[src/rtl/capture_pkg.sv]
// rtl/capture_pkg.sv - shared types and default sizes for the capture sequencer
//
// Contents:
//   SAMPLE_WIDTH_DEF / ADDR_WIDTH_DEF : default sample word width and RAM address width
//   cap_state_t                       : capture sequencer state encoding (3 bits)
package capture_pkg;

    localparam int SAMPLE_WIDTH_DEF = 8;
    localparam int ADDR_WIDTH_DEF   = 10;

    typedef enum logic [2:0] {
        ST_IDLE      = 3'd0,
        ST_ARMING    = 3'd1,
        ST_PRETRIG   = 3'd2,
        ST_WAIT_TRIG = 3'd3,
        ST_POSTTRIG  = 3'd4,
        ST_DONE      = 3'd5
    } cap_state_t;

endpackage

[src/rtl/capture_sequencer_if.sv]
// rtl/capture_sequencer_if.sv - sample input strobe and sample RAM write bus
//
// Signals:
//   valid, dataIn               : qualified sample stream (also feeds trigger_basic)
//   mem_we, mem_addr, mem_data  : write port of the external sample RAM
// Modports:
//   master : the capture sequencer (consumes samples, drives the RAM write port)
//   slave  : the environment (produces samples, observes the RAM write port)
interface capture_sequencer_if
    import capture_pkg::*;
#(
    parameter int SAMPLE_WIDTH = SAMPLE_WIDTH_DEF,
    parameter int ADDR_WIDTH   = ADDR_WIDTH_DEF
) ();

    logic                    valid;
    logic [SAMPLE_WIDTH-1:0] dataIn;
    logic                    mem_we;
    logic [ADDR_WIDTH-1:0]   mem_addr;
    logic [SAMPLE_WIDTH-1:0] mem_data;

    modport master (
        input  valid,
        input  dataIn,
        output mem_we,
        output mem_addr,
        output mem_data
    );

    modport slave (
        output valid,
        output dataIn,
        input  mem_we,
        input  mem_addr,
        input  mem_data
    );

endinterface

[src/rtl/capture_sequencer_wrap_counter.sv]
// rtl/capture_sequencer_wrap_counter.sv - modulo-2**WIDTH address pointer with clear and increment
//
// Ports:
//   clock, reset : system clock, synchronous active-high reset
//   clear        : force the pointer to 0 next cycle (wins over inc)
//   inc          : advance the pointer by one, wrapping 2**WIDTH-1 -> 0
//   count        : current pointer value
module wrap_counter #(
    parameter int WIDTH = 10
) (
    input  logic             clock,
    input  logic             reset,
    input  logic             clear,
    input  logic             inc,
    output logic [WIDTH-1:0] count
);

    logic [WIDTH-1:0] count_q;
    logic [WIDTH-1:0] count_d;

    always_comb begin
        count_d = count_q;
        if (clear) begin
            count_d = '0;
        end else if (inc) begin
            // Natural overflow of the WIDTH-bit add gives the wrap.
            count_d = count_q + 1'b1;
        end
    end

    always_ff @(posedge clock) begin
        if (reset) begin
            count_q <= '0;
        end else begin
            count_q <= count_d;
        end
    end

    assign count = count_q;

endmodule

[src/rtl/capture_sequencer.sv]
// rtl/capture_sequencer.sv - circular-buffer capture sequencer downstream of trigger_basic
//
// Ports:
//   clock, reset            : system clock, synchronous active-high reset
//   start, abort            : begin a capture (IDLE/DONE only) / cancel back to IDLE
//   pre_count, post_count   : pre-trigger and post-trigger sample counts, latched on start
//   run                     : trigger hit from trigger_basic (level, sampled in WAIT_TRIG)
//   arm                     : one-cycle arm pulse to trigger_basic
//   busy, done              : capture in progress / capture complete (level)
//   trig_addr, start_addr   : first post-trigger address / oldest valid sample address
//   bus                     : sample input and sample RAM write port
module capture_sequencer
    import capture_pkg::*;
#(
    parameter int SAMPLE_WIDTH = SAMPLE_WIDTH_DEF,
    parameter int ADDR_WIDTH   = ADDR_WIDTH_DEF
) (
    input  logic                  clock,
    input  logic                  reset,
    input  logic                  start,
    input  logic                  abort,
    input  logic [ADDR_WIDTH:0]   pre_count,
    input  logic [ADDR_WIDTH:0]   post_count,
    input  logic                  run,
    output logic                  arm,
    output logic                  busy,
    output logic                  done,
    output logic [ADDR_WIDTH-1:0] trig_addr,
    output logic [ADDR_WIDTH-1:0] start_addr,
    capture_sequencer_if.master   bus
);

    localparam int DEPTH = 1 << ADDR_WIDTH;
    localparam int CW    = ADDR_WIDTH + 1;

    cap_state_t            state_q, state_d;
    logic [CW-1:0]         pre_q, pre_d;
    logic [CW-1:0]         post_q, post_d;
    logic [CW-1:0]         cnt_q, cnt_d;
    logic [ADDR_WIDTH-1:0] trig_addr_q, trig_addr_d;
    logic [ADDR_WIDTH-1:0] start_addr_q, start_addr_d;
    logic                  arm_q, arm_d;
    logic                  busy_q, busy_d;
    logic                  done_q, done_d;

    logic [CW-1:0]         pre_clamped;
    logic [CW-1:0]         room;
    logic [CW-1:0]         post_clamped;
    logic [CW-1:0]         cnt_inc;
    logic [ADDR_WIDTH-1:0] wr_ptr;
    logic                  in_capture;
    logic                  trig_hit;
    logic                  write_en;
    logic                  start_ok;

    // Clamp so that pre + post never exceeds the buffer depth; a pre larger
    // than the buffer fills it entirely and leaves no room for post samples.
    always_comb begin
        pre_clamped  = (pre_count > CW'(DEPTH)) ? CW'(DEPTH) : pre_count;
        room         = CW'(DEPTH) - pre_clamped;
        post_clamped = (post_count > room) ? room : post_count;
    end

    // The trigger cycle with post == 0 must not write: that sample would
    // overwrite the oldest pre-trigger sample of a full history.
    always_comb begin
        in_capture = (state_q == ST_PRETRIG) || (state_q == ST_WAIT_TRIG) ||
                     (state_q == ST_POSTTRIG);
        trig_hit   = (state_q == ST_WAIT_TRIG) && run;
        write_en   = in_capture && bus.valid && !(trig_hit && (post_q == '0));
        cnt_inc    = cnt_q + 1'b1;
    end

    wrap_counter #(
        .WIDTH (ADDR_WIDTH)
    ) u_wr_ptr (
        .clock (clock),
        .reset (reset),
        .clear (start_ok),
        .inc   (write_en),
        .count (wr_ptr)
    );

    always_comb begin
        state_d      = state_q;
        pre_d        = pre_q;
        post_d       = post_q;
        cnt_d        = cnt_q;
        trig_addr_d  = trig_addr_q;
        start_addr_d = start_addr_q;
        start_ok     = 1'b0;

        if (abort) begin
            state_d = ST_IDLE;
        end else begin
            unique case (state_q)
                ST_IDLE, ST_DONE: begin
                    if (start) begin
                        start_ok = 1'b1;
                        state_d  = ST_ARMING;
                        pre_d    = pre_clamped;
                        post_d   = post_clamped;
                        cnt_d    = '0;
                    end
                end
                ST_ARMING: begin
                    state_d = (pre_q != '0) ? ST_PRETRIG : ST_WAIT_TRIG;
                end
                ST_PRETRIG: begin
                    if (write_en) begin
                        if (cnt_inc == pre_q) begin
                            state_d = ST_WAIT_TRIG;
                            cnt_d   = '0;
                        end else begin
                            cnt_d = cnt_inc;
                        end
                    end
                end
                ST_WAIT_TRIG: begin
                    if (run) begin
                        trig_addr_d = wr_ptr;
                        // A valid trigger-cycle sample is post sample 1, so a
                        // single-sample post window can finish right here.
                        if ((post_q == '0) || (write_en && (post_q == CW'(1)))) begin
                            state_d = ST_DONE;
                        end else begin
                            state_d = ST_POSTTRIG;
                            cnt_d   = write_en ? CW'(1) : '0;
                        end
                    end
                end
                ST_POSTTRIG: begin
                    if (write_en) begin
                        cnt_d = cnt_inc;
                        if (cnt_inc == post_q) begin
                            state_d = ST_DONE;
                        end
                    end
                end
                default: begin
                    state_d = ST_IDLE;
                end
            endcase
        end

        // trig_addr_d, not trig_addr_q: DONE can be entered straight from
        // the trigger cycle.
        if ((state_d == ST_DONE) && (state_q != ST_DONE)) begin
            start_addr_d = trig_addr_d - pre_q[ADDR_WIDTH-1:0];
        end

        arm_d  = (state_d == ST_ARMING);
        busy_d = (state_d != ST_IDLE) && (state_d != ST_DONE);
        done_d = (state_d == ST_DONE);
    end

    always_ff @(posedge clock) begin
        if (reset) begin
            state_q      <= ST_IDLE;
            pre_q        <= '0;
            post_q       <= '0;
            cnt_q        <= '0;
            trig_addr_q  <= '0;
            start_addr_q <= '0;
            arm_q        <= 1'b0;
            busy_q       <= 1'b0;
            done_q       <= 1'b0;
        end else begin
            state_q      <= state_d;
            pre_q        <= pre_d;
            post_q       <= post_d;
            cnt_q        <= cnt_d;
            trig_addr_q  <= trig_addr_d;
            start_addr_q <= start_addr_d;
            arm_q        <= arm_d;
            busy_q       <= busy_d;
            done_q       <= done_d;
        end
    end

    assign bus.mem_we   = write_en;
    assign bus.mem_addr = wr_ptr;
    assign bus.mem_data = write_en ? bus.dataIn : '0;
    assign arm          = arm_q;
    assign busy         = busy_q;
    assign done         = done_q;
    assign trig_addr    = trig_addr_q;
    assign start_addr   = start_addr_q;

endmodule

[src/flat_wrapper.sv]
// flat-port wrapper written by rule: the top's interface ports become plain ports
module capture_sequencer_flat import capture_pkg::*;
#(
    parameter int SAMPLE_WIDTH = SAMPLE_WIDTH_DEF,
    parameter int ADDR_WIDTH   = ADDR_WIDTH_DEF
)
  (clock, reset, start, abort, pre_count, post_count, run, arm, busy, done, trig_addr, start_addr, bus_valid, bus_dataIn, bus_mem_we, bus_mem_addr, bus_mem_data);
  capture_sequencer_if #(.SAMPLE_WIDTH(SAMPLE_WIDTH), .ADDR_WIDTH(ADDR_WIDTH)) bus_i ();
  input  logic clock;
  input  logic reset;
  input  logic start;
  input  logic abort;
  input  logic [ADDR_WIDTH:0] pre_count;
  input  logic [ADDR_WIDTH:0] post_count;
  input  logic run;
  output logic arm;
  output logic busy;
  output logic done;
  output logic [ADDR_WIDTH-1:0] trig_addr;
  output logic [ADDR_WIDTH-1:0] start_addr;
  input wire logic [$bits(bus_i.valid)-1:0] bus_valid;
  input wire logic [$bits(bus_i.dataIn)-1:0] bus_dataIn;
  output wire logic [$bits(bus_i.mem_we)-1:0] bus_mem_we;
  output wire logic [$bits(bus_i.mem_addr)-1:0] bus_mem_addr;
  output wire logic [$bits(bus_i.mem_data)-1:0] bus_mem_data;
  assign bus_i.valid = bus_valid;
  assign bus_i.dataIn = bus_dataIn;
  assign bus_mem_we = bus_i.mem_we;
  assign bus_mem_addr = bus_i.mem_addr;
  assign bus_mem_data = bus_i.mem_data;
  capture_sequencer #(.SAMPLE_WIDTH(SAMPLE_WIDTH), .ADDR_WIDTH(ADDR_WIDTH)) u_core (.clock(clock), .reset(reset), .start(start), .abort(abort), .pre_count(pre_count), .post_count(post_count), .run(run), .arm(arm), .busy(busy), .done(done), .trig_addr(trig_addr), .start_addr(start_addr), .bus(bus_i));
endmodule
[config.mk]
export PLATFORM = ihp-sg13g2
export DESIGN_NAME = capture_sequencer_flat
export DESIGN_NICKNAME = d
export VERILOG_FILES = /design/src/rtl/capture_pkg.sv /design/src/rtl/capture_sequencer_if.sv /design/src/rtl/capture_sequencer_wrap_counter.sv /design/src/rtl/capture_sequencer.sv /design/src/flat_wrapper.sv
export SDC_FILE = /design/constraint.sdc
export NUM_CORES = 1
export LEC_CHECK = 0
export BUFFER_PORTS_ARGS = -buffer_cell sg13g2_buf_2
export CAP_MARGIN = 20
export CORE_ASPECT_RATIO = 2
export CORE_MARGIN = 20
export CORE_UTILIZATION = 35
export CTS_BUF_LIST = sg13g2_buf_16
export DETAILED_ROUTE_END_ITERATION = 8
export GPL_TIMING_DRIVEN = 1
export PLACE_DENSITY = 0.64
export SKIP_CTS_REPAIR_TIMING = 1
export SLEW_MARGIN = 40
export SYNTH_ARGS = -nofsm -noshare
export SYNTH_HDL_FRONTEND = slang
export SYNTH_HIERARCHICAL = 1
export SYNTH_SLANG_ARGS = --single-unit
[constraint.sdc]
create_clock -name clock -period 2.4 [get_ports clock]
set_input_delay 0.48 -clock clock [delete_from_list [all_inputs] [get_ports clock]]
set_output_delay 0.48 -clock clock [all_outputs]
set_load 0.005 [all_outputs]
==> key figures, run 1 <==
Synthesis
  – Top cell type's share of synthesized area: 35.3%
  – Post-synthesis simple-gate area fraction: 30.4%
  – Post-synth top flop: dfrbpq_1
  – Compound-Gate Fraction of Synth Area: 15.2%
  – Largest family of logic cells by synthesized area: simple AND/OR/NAND/NOR gates
  – Synthesized cell area: 0.00959 mm^2
  – Most instantiated library cell after synthesis: nor2_1
  – Post-synthesis sequential area ratio: 35.3%
  – Yosys top cell by area: dfrbpq_1
  – Syn_area_per_cell: 14.0 um^2
  – XOR/XNOR share of the synthesized area: 5.60%
  – Post-synthesis mux area share: 5.30%
  – Post-synthesis sequential element count: 69
  – Ys Warns: 5
  – Synth top area cells: dfrbpq_1 (35%), nor2_1 (5.9%), mux2_1 (5.3%)
  – Count of cell types in the netlist: 42
  – Commonest cells in the netlist: nor2_1 (78), dfrbpq_1 (69), a21oi_1 (54), nand2_1 (54), o21ai_1 (45)
  – Synthesized instance count: 685

Die
  – Num ports: 78
  – Die Height: 274 um
  – Initial core utilization: 35.7%
  – N_taps: 0
  – CORE AREA: 0.0269 mm^2
  – Die ar.: 0.0430 mm^2
  – Die X: 157 um
  – Row count: 61

STA
  – Post-route clock period utilization: 90.7%
  – Worst-Margin Slew: 0.344 ns
  – Fmax: 0.459 GHz
  – RSZ-0062 raised after global routing: no
  – Max-slew violation count: 0
  – Final Setup Violations: 0
  – Min Tclk post-route: 2.18 ns
  – Final Skew: 0.0105 ns
  – Hold Violations, Final: 0
  – Final setup TNS: 0 ns
  – Final WS setup: 0.222 ns
  – Worst Hold Slack: 0.289 ns
  – Pins over their fanout limit: 1
  – Slew HR: 86.3%

Power
  – Worst IR Drop VDD: 0.0119 V
  – Cell Pwr Density: 290 mW/mm^2
  – Leakage: 1000 nW

Placed design
  – PortBufs: 77
  – Cell area after placement: 0.0106 mm^2
  – Setup WS pre-CTS: 0.0875 ns
  – Hpwl dp: 17700 um
  – Gp weighted congestion: 0.509

GRT
  – GRT Max-Usage Layer: Metal2
  – Metal4 global-route usage: 0.464%
  – Metal3 usage: 8.19%
  – Global route overflow: 0
  – Vias in the first global route: 4813
  – GRT Total Usage: 6.76%
  – Largest net degree at the start of global routing: 17
  – First-pass GRT wire length: 32700 um
  – Initial antenna violation count: 0
  – GR Util Metal2: 19.6%

Status
  – Status: finished with violations
  – Failing checks: fanout limit

Drt
  – Initial DRC count: 293
  – DR WL Metal4: 1580 um
  – Vias: 5095
  – Routed wl Metal3: 7620 um
  – DRT antenna net count: 0
  – Via/cell ratio: 5.93
  – DRC viols: 0
  – Wire length per cell: 24.8 um
  – Routed wire length: 21300 um
  – Drt first pass iters: 4
  – Metal2 Routed Length: 12100 um

Setup path
  – Worst setup SP type: flip-flop
  – WS Path Type: reg -> reg
  – CP max FO: 8
  – CP arrival: 2.26 ns
  – CP Capture Type: flip-flop
  – Req. time, crit path: 2.48 ns
  – Flop-to-flop setup slack: 0.22 ns

Layout
  – Post-route cell area: 0.0114 mm^2
  – Ant. Diodes: 0
  – Area grow syn2layout: 18.9%
  – Final nets: 886
  – Final Util: 42.4%
  – Filler instances: 1787
  – Layout cell share with drive strength beyond 1: 14.1%

Clocking
  – Clock sink count: 69
  – CTS Buffer Depth: 2
  – H-tree Lvls: 4
  – Worst skew pair latency: 0.22 ns
  – Root buffer cell: buf_16
  – Cts bufs inserted: 17
  – CTS tree: done
  – Clock transition at path regs: 0.02 ns

Flow run
  – Maxcap violations: 0

Hold path
  – HP Class: reg -> reg
==> critical path: stages, from the launching register on <==
cell	delay [ns]
dfrbpq_1	0.21
and3_2	0.19
buf_1	0.13
nand3_1	0.19
a21oi_1	0.11
nor3_1	0.06
or4_1	0.21
or3_1	0.17
nand2_2	0.07
nand3_1	0.10
buf_2	0.17
inv_8	0.05
buf_2	0.14
buf_1	0.12
nand2_2	0.06
a21oi_1	0.06
==> report_power, final <==
part / internal (W) / switching, W
combinational: 0.000107 / 0.000150
sequential: 0.00158 / 0.0000159
clock: 0.00103 / 0.000419
total: 0.00272 / 0.000585
==> worst paths after layout <==
kind,endpoint,startpoint,depth (start not counted)
worst max-delay path,u_core/pre_q[10],u_core/cnt_q[0],15
worst min-delay path,u_core/start_addr[1],u_core/start_addr[1],2
worst max register to register,u_core/pre_q[10],u_core/cnt_q[0],15
worst min register to register,u_core/start_addr[1],u_core/start_addr[1],2
==> routing by layer <==
metal / share of wire (%) / vias to the layer above
Metal5: 0.056 / -
Metal4: 7.4 / 2
Metal3: 36 / 193
Metal2: 57 / 2243
Metal1: - / 2657
==> sequential cells by signal, summed over array words and instances, names as in the netlist <==
signal	cells
u_core/post_q	11
u_core/start_addr	10
u_core/u_wr_ptr/count	10
u_core/state_q	3
u_core/done	1
u_core/pre_q	11
u_core/busy	1
u_core/trig_addr	10
u_core/arm	1
u_core/cnt_q	11
==> kinds of logic after synthesis <==
group,count (synthesis)
simple gates,326
compound gates,144
buf+inv,79
flops,69
xor+xnor,37
mux,28
other cells,2
==> through the flow <==
| stage | instances | power (W) |
|---|---|---|
| 2_1_floorplan | 752 | 0.00180 |
| 3_3_place_gp | 830 | 0.00186 |
| 3_5_place_dp | 830 | 0.00186 |
| 4_1_cts | 858 | 0.00333 |
| 5_1_grt | 859 | 0.00341 |
| 6_report | 859 | 0.00331 |
==> layout make-up <==
class                   count  area (um^2)  share of cell area [%]
clock inverters            11         59.9                   0.525
clock buffers              17          771                    6.76
tie cells                  69          501                    4.39
multi-input cells         535         5420                    47.6
repair buffers            130         1100                    9.64
inverters                  28          171                    1.50
flip-flops and latches     69         3380                    29.6
==> cells in the final DEF (no fill, tap or decap), types with 3 or more instances in the layout <==
master     n
nand2_1   54
a21oi_2    3
or3_1      6
or2_1      8
nor3_2     4
nand2b_1  27
and4_1     3
buf_1     47
nand2_2    6
dfrbpq_1  69
nand3_1   21
nor3_1    21
buf_2     82
tiehi     69
buf_16    17
nor4_1     6
a22oi_1   15
a221oi_1   6
nand3b_1   3
a21oi_1   54
nand4_1   13
and3_1     5
inv_1     37
xor2_1    10
o21ai_1   45
nor2b_1   19
xnor2_1   27
nor2_1    78
mux2_1    28
and2_1    41
a21o_1    21
or4_1      5
Power figures use the tool's default switching activity.
==> run 2: changes to the inputs <==
==> constraint.sdc (replaced) <==
create_clock -name clock -period 2.3 [get_ports clock]
set_input_delay 0.46 -clock clock [delete_from_list [all_inputs] [get_ports clock]]
set_output_delay 0.46 -clock clock [all_outputs]
set_load 0.005 [all_outputs]
==> run 2 against run 1 <==
- the flow still finishes with violations (fanout limit)
- worst setup slack got worse by 0.12 ns
- via count increased by 3.5%
- core utilization increased by 0.77 points
- sequential share of layout area decreased by 0.53 points
- hold slack improved by 0.0033 ns
- wire length increased by 1.7%
- critical endpoint is now u_core/cnt_q[9]
==> key figures, run 2 (synthesis results as in run 1) <==
Layout
  – Ant. Diodes: 0
  – Commonest cells after routing, fill and taps aside: buf_2 (83), nor2_1 (78), dfrbpq_1 (69), tiehi (69), buf_1 (61)
  – Filler instances: 1749
  – Layout cell share with drive strength beyond 1: 14.7%
  – Post-route cell area: 0.0116 mm^2
  – Commonest non-fill, non-tap cell in the layout: buf_2
  – Final Util: 43.2%
  – Area grow syn2layout: 21.1%
  – Finished Layout Cells: 878
  – Multi-input logic area: 0.00544 mm^2
  – Largest regs: u_core/cnt_q: 11 flops, u_core/post_q: 11 flops, u_core/pre_q: 11 flops
  – Final nets: 905
  – Reg area: 0.00338 mm^2

STA
  – Hold Violations, Final: 0
  – Final setup TNS: 0 ns
  – Slew HR: 89.2%
  – Pins over their fanout limit: 1
  – Post-route clock period utilization: 95.7%
  – Fmax: 0.454 GHz
  – Final Setup Violations: 0
  – Worst-Margin Slew: 0.271 ns
  – Final Skew: 0.00790 ns
  – Min Tclk post-route: 2.20 ns
  – Max-slew violation count: 0
  – Final WS setup: 0.0994 ns

GRT
  – Initial antenna violation count: 0
  – Largest net degree at the start of global routing: 17
  – Global route overflow: 0
  – Vias in the first global route: 4795
  – GRT Total Usage: 6.75%
  – First-pass GRT wire length: 32500 um

Clocking
  – Cts bufs inserted: 17
  – H-tree Lvls: 4
  – CTS Buffer Depth: 2
  – Root buffer cell: buf_16
  – Worst skew pair latency: 0.21 ns
  – Clock sink count: 69
  – Clock transition at path regs: 0.02 ns
  – CTS tree: done

Setup path
  – Req. time, crit path: 2.39 ns
  – CP Capture Type: flip-flop
  – Worst setup SP type: flip-flop
  – Reg-to-Reg End: u_core/cnt_q[9]
  – Crit path launch: u_core/cnt_q[0]
  – Crit path to: u_core/cnt_q[9]
  – RR Startpoint: u_core/cnt_q[0]
  – Reg2reg path depth: 22
  – CP max FO: 8
  – Flop-to-flop setup slack: 0.1 ns
  – WS Path Type: reg -> reg
  – CP arrival: 2.29 ns

Die
  – N_taps: 0
  – Initial core utilization: 35.7%
  – Die X: 157 um
  – Num ports: 78
  – Die Height: 274 um
  – Row count: 61
  – Die ar.: 0.0430 mm^2
  – CORE AREA: 0.0269 mm^2

Drt
  – DR WL Metal4: 1700 um
  – Initial DRC count: 361
  – Wire length per cell: 24.7 um
  – Metal2 Routed Length: 12100 um
  – DRT antenna net count: 0
  – Vias: 5271
  – Routed wire length: 21700 um
  – Via/cell ratio: 6.00
  – Routed wl Metal3: 7830 um
  – DRC viols: 0
  – Drt first pass iters: 5

Power
  – Leakage: 999 nW
  – Worst IR Drop VDD: 0.00472 V
  – Cell Pwr Density: 299 mW/mm^2

Placed design
  – Cell area after placement: 0.0106 mm^2
  – PortBufs: 77
  – Gp weighted congestion: 0.507
  – Hpwl dp: 17600 um
  – Setup WS pre-CTS: 0.0763 ns
  – Post-Place Cells: 832

Status
  – Failing checks: fanout limit
  – Status: finished with violations

Hold path
  – HP Class: reg -> reg

Flow run
  – Maxcap violations: 0
==> run 2: cell count changes in the layout (fill, tap and decap cells not counted), sizes merged <==
cell / previous run / this run
buf: 147 / 166
==> run 2: layout make-up <==
class / instances / area share (%)
inverters: 28 / 1.47
clock inverters: 11 / 0.516
tie cells: 69 / 4.31
flip-flops and latches: 69 / 29.1
repair buffers: 149 / 11.1
clock buffers: 17 / 6.64
multi-input cells: 535 / 46.9
==> run 2: worst min-delay path by stage <==
stage | start | endpoint | slack, ns | cells after the start
finish | u_core/start_addr[1] | u_core/start_addr[1] | 0.29 | 2
global route | u_core/start_addr[4] | u_core/start_addr[4] | 0.31 | 2
CTS | u_core/start_addr[5] | u_core/start_addr[5] | 0.30 | 2
floorplan | u_core/post_q[5] | u_core/post_q[5] | 0.27 | 2
global placement | u_core/start_addr[4] | u_core/start_addr[4] | 0.28 | 2
detailed placement | u_core/start_addr[5] | u_core/start_addr[5] | 0.29 | 2
==> run 2: critical path, stage by stage, from the launching register on <==
cell      delay [ns]
dfrbpq_1        0.23
and3_2          0.18
buf_2           0.13
nand4_1         0.12
buf_2           0.12
buf_1           0.08
buf_1           0.08
buf_1           0.07
buf_1           0.06
buf_1           0.08
buf_1           0.07
buf_1           0.07
buf_1           0.07
buf_1           0.07
buf_1           0.07
buf_1           0.07
buf_1           0.07
buf_1           0.06
buf_1           0.06
buf_1           0.07
a21o_1          0.11
a22oi_1         0.08
nor2_1          0.05
==> run 2: power by group <==
group,total [W],switching (W),internal [W]
registers,0.00167,0.0000163,0.00165
logic,0.000275,0.000159,0.000116
clock network,0.00153,0.000449,0.00108
==> run 2: metal layers <==
layer / GRT usage (%) / vias up / part of all wire (%)
Metal2: 19.5 / 2344 / 56
Metal3: 8.44 / 224 / 36
Metal5: 0 / - / 0.032
Metal1: - / 2699 / -
Metal4: 0.227 / 4 / 7.8
==> run 2: through the flow <==
step | hold slack [ns] | total power, W
global route | 0.307 | 0.00358
finish | 0.292 | 0.00347
CTS | 0.296 | 0.00349
global placement | 0.282 | 0.00195
floorplan | 0.273 | 0.00188
detailed placement | 0.288 | 0.00195
==> run 3: changes to the inputs <==
--- a/config.mk
+++ b/config.mk
@@ -13,7 +13,8 @@
 export CTS_BUF_LIST = sg13g2_buf_16
 export DETAILED_ROUTE_END_ITERATION = 8
 export GPL_TIMING_DRIVEN = 1
-export PLACE_DENSITY = 0.64
+export PLACE_DENSITY = 0.66
+export REMOVE_ABC_BUFFERS = 1
 export SKIP_CTS_REPAIR_TIMING = 1
 export SLEW_MARGIN = 40
 export SYNTH_ARGS = -nofsm -noshare
==> constraint.sdc (replaced) <==
create_clock -name clock -period 1.8 [get_ports clock]
set_input_delay 0.36 -clock clock [delete_from_list [all_inputs] [get_ports clock]]
set_output_delay 0.36 -clock clock [all_outputs]
set_load 0.005 [all_outputs]
==> run 3 against run 2 <==
- the run ends with fanout limit, setup timing unresolved
- non-clock buffer count is 119 higher
- clock skew is 0.0013 ns higher
- power is 30% higher
- clock power is 28% higher
- clock-buffer cell count stayed put
- design area is 11% higher
- register-to-register slack worse by 0.27 ns
- highest routed layer is now Metal4
==> key figures, run 3 (synthesis results as in run 1) <==
Status
  – Status: finished with violations
  – Failing checks: fanout limit, setup timing

Placed design
  – Cell area after placement: 0.0116 mm^2
  – PortBufs: 77
  – Hpwl dp: 19200 um
  – Gp weighted congestion: 0.505

STA
  – Final Setup Violations: 44
  – Max-slew violation count: 0
  – Min Tclk post-route: 1.97 ns
  – Final setup TNS: -5.19 ns
  – Slew HR: 89.1%
  – Hold Violations, Final: 0
  – Worst Hold Slack: 0.290 ns
  – RSZ-0062 raised after global routing: yes
  – Fmax: 0.507 GHz
  – Post-route clock period utilization: 110%
  – Pins over their fanout limit: 1
  – Worst-Margin Slew: 0.273 ns
  – Final Skew: 0.00924 ns
  – Final WS setup: -0.174 ns

Layout
  – Ant. Diodes: 0
  – Final nets: 1024
  – Reg area: 0.00340 mm^2
  – Commonest cells after routing, fill and taps aside: buf_1 (150), buf_2 (99), tiehi (69)
  – Largest regs: u_core/cnt_q: 11 flops, u_core/post_q: 11 flops, u_core/pre_q: 11 flops
  – Post-route cell area: 0.0128 mm^2
  – Area grow syn2layout: 33.9%
  – Multi-input logic area: 0.00557 mm^2
  – Layout cell share with drive strength beyond 1: 19.7%
  – Commonest non-fill, non-tap cell in the layout: buf_1
  – Filler instances: 1707

Hold path
  – HP Class: reg -> reg
  – Hold_sp: u_core/start_addr[6]
  – Hold depth: 2

Setup path
  – CP arrival: 2.07 ns
  – CP max stage cell: or4_1
  – Crit path launch: u_core/cnt_q[0]
  – Critical path, cell by cell: and3_2 > buf_8 > nand4_1 > buf_2 > and2_1 > or4_1 > or3_1 > nand2_2 > nand3_1 > buf_4 > inv_8 > or2_2 > nor2_1 > mux2_1
  – RR Startpoint: u_core/cnt_q[0]
  – WS Path Type: reg -> reg
  – Largest stage delay, worst path: 0.20 ns
  – CP Capture Type: flip-flop
  – Reg2reg path depth: 14
  – Worst setup SP type: flip-flop
  – CP max FO: 8
  – Req. time, crit path: 1.90 ns

GRT
  – Largest net degree at the start of global routing: 17
  – First-pass GRT wire length: 35000 um
  – GRT Max-Usage Layer: Metal2
  – Vias in the first global route: 5195
  – Metal4 global-route usage: 0.186%
  – GRT Total Usage: 7.31%
  – GR Util Metal2: 21.0%
  – Initial antenna violation count: 0
  – Global route overflow: 0
  – Metal3 usage: 9.23%

Clocking
  – Clock transition at path regs: 0.02 ns
  – Cts bufs inserted: 17
  – Clock sink count: 69
  – H-tree Lvls: 4
  – Worst skew pair latency: 0.22 ns
  – Root buffer cell: buf_16
  – CTS tree: done
  – CTS Buffer Depth: 2

Die
  – CORE AREA: 0.0269 mm^2
  – Initial core utilization: 35.7%
  – Num ports: 78
  – N_taps: 0
  – Row count: 61
  – Die Height: 274 um
  – Die X: 157 um
  – Die ar.: 0.0430 mm^2

Drt
  – Wire length per cell: 23.5 um
  – Vias: 5665
  – Drt first pass iters: 4
  – DRC viols: 0
  – DRT antenna net count: 0
  – Via/cell ratio: 5.68
  – Initial DRC count: 388
  – Routed wire length: 23500 um

Power
  – Total power: 0.00453 W
  – Gate power share: 9.7%
  – Power Internal: 0.00369 W
  – Leakage: 932 nW
  – Sw Share: 18.4%
  – Clock power share: 43.2%
  – Worst IR Drop VDD: 0.00928 V
  – Switching pwr: 0.000835 W
  – Sequential share of power: 47.0%
  – Cell Pwr Density: 353 mW/mm^2

Flow run
  – Maxcap violations: 0
## run 3: through the flow
step           setup slack (ns)  util, %  std cells
2_1_floorplan            -0.392        -        701
3_3_place_gp             -0.181     43.2        952
3_5_place_dp             -0.200     43.2        952
4_1_cts                  -0.208     46.3        980
5_1_grt                  -0.284     47.8        997
6_report                 -0.174     47.8        997
## run 3: worst paths after layout
kind                              endpoint  slack, ns
setup / recovery  u_core/u_wr_ptr/count[6]      -0.17
hold / removal        u_core/start_addr[6]       0.29
hold reg to reg       u_core/start_addr[6]       0.29
setup reg to reg  u_core/u_wr_ptr/count[6]      -0.17
## run 3: power by group through the flow
| stage | Sequential [W] | Clock (W) | Combinational (W) |
|---|---|---|---|
| floorplan | 0.00214 | 0 | 0.000220 |
| global placement | 0.00214 | 0 | 0.000396 |
| detailed placement | 0.00214 | 0 | 0.000401 |
| CTS | 0.00213 | 0.00199 | 0.000404 |
| global route | 0.00213 | 0.00205 | 0.000485 |
| finish | 0.00213 | 0.00196 | 0.000441 |
## run 3: final cells by class
class                           instances  area share (%)
Clock buffer                           17            6.00
Clock inverter                         11           0.466
Inverter                               28            1.33
Multi-Input combinational cell        535            43.4
Sequential cell                        69            26.5
Tie cell                               69            3.90
Timing Repair Buffer                  268            18.5
## run 3: critical path, delay by kind of cell (launching register included)
kind | cells | cell delay [ns]
and+or+nand+nor | 9 | 1.16
DFF | 1 | 0.19
muxes | 1 | 0.11
buffers and inverters | 4 | 0.39
## run 3: routing by layer
layer	up-vias	wire (um)
Metal4	0	1420
Metal5	-	0
Metal1	2938	-
Metal2	2541	13500
Metal3	186	8580
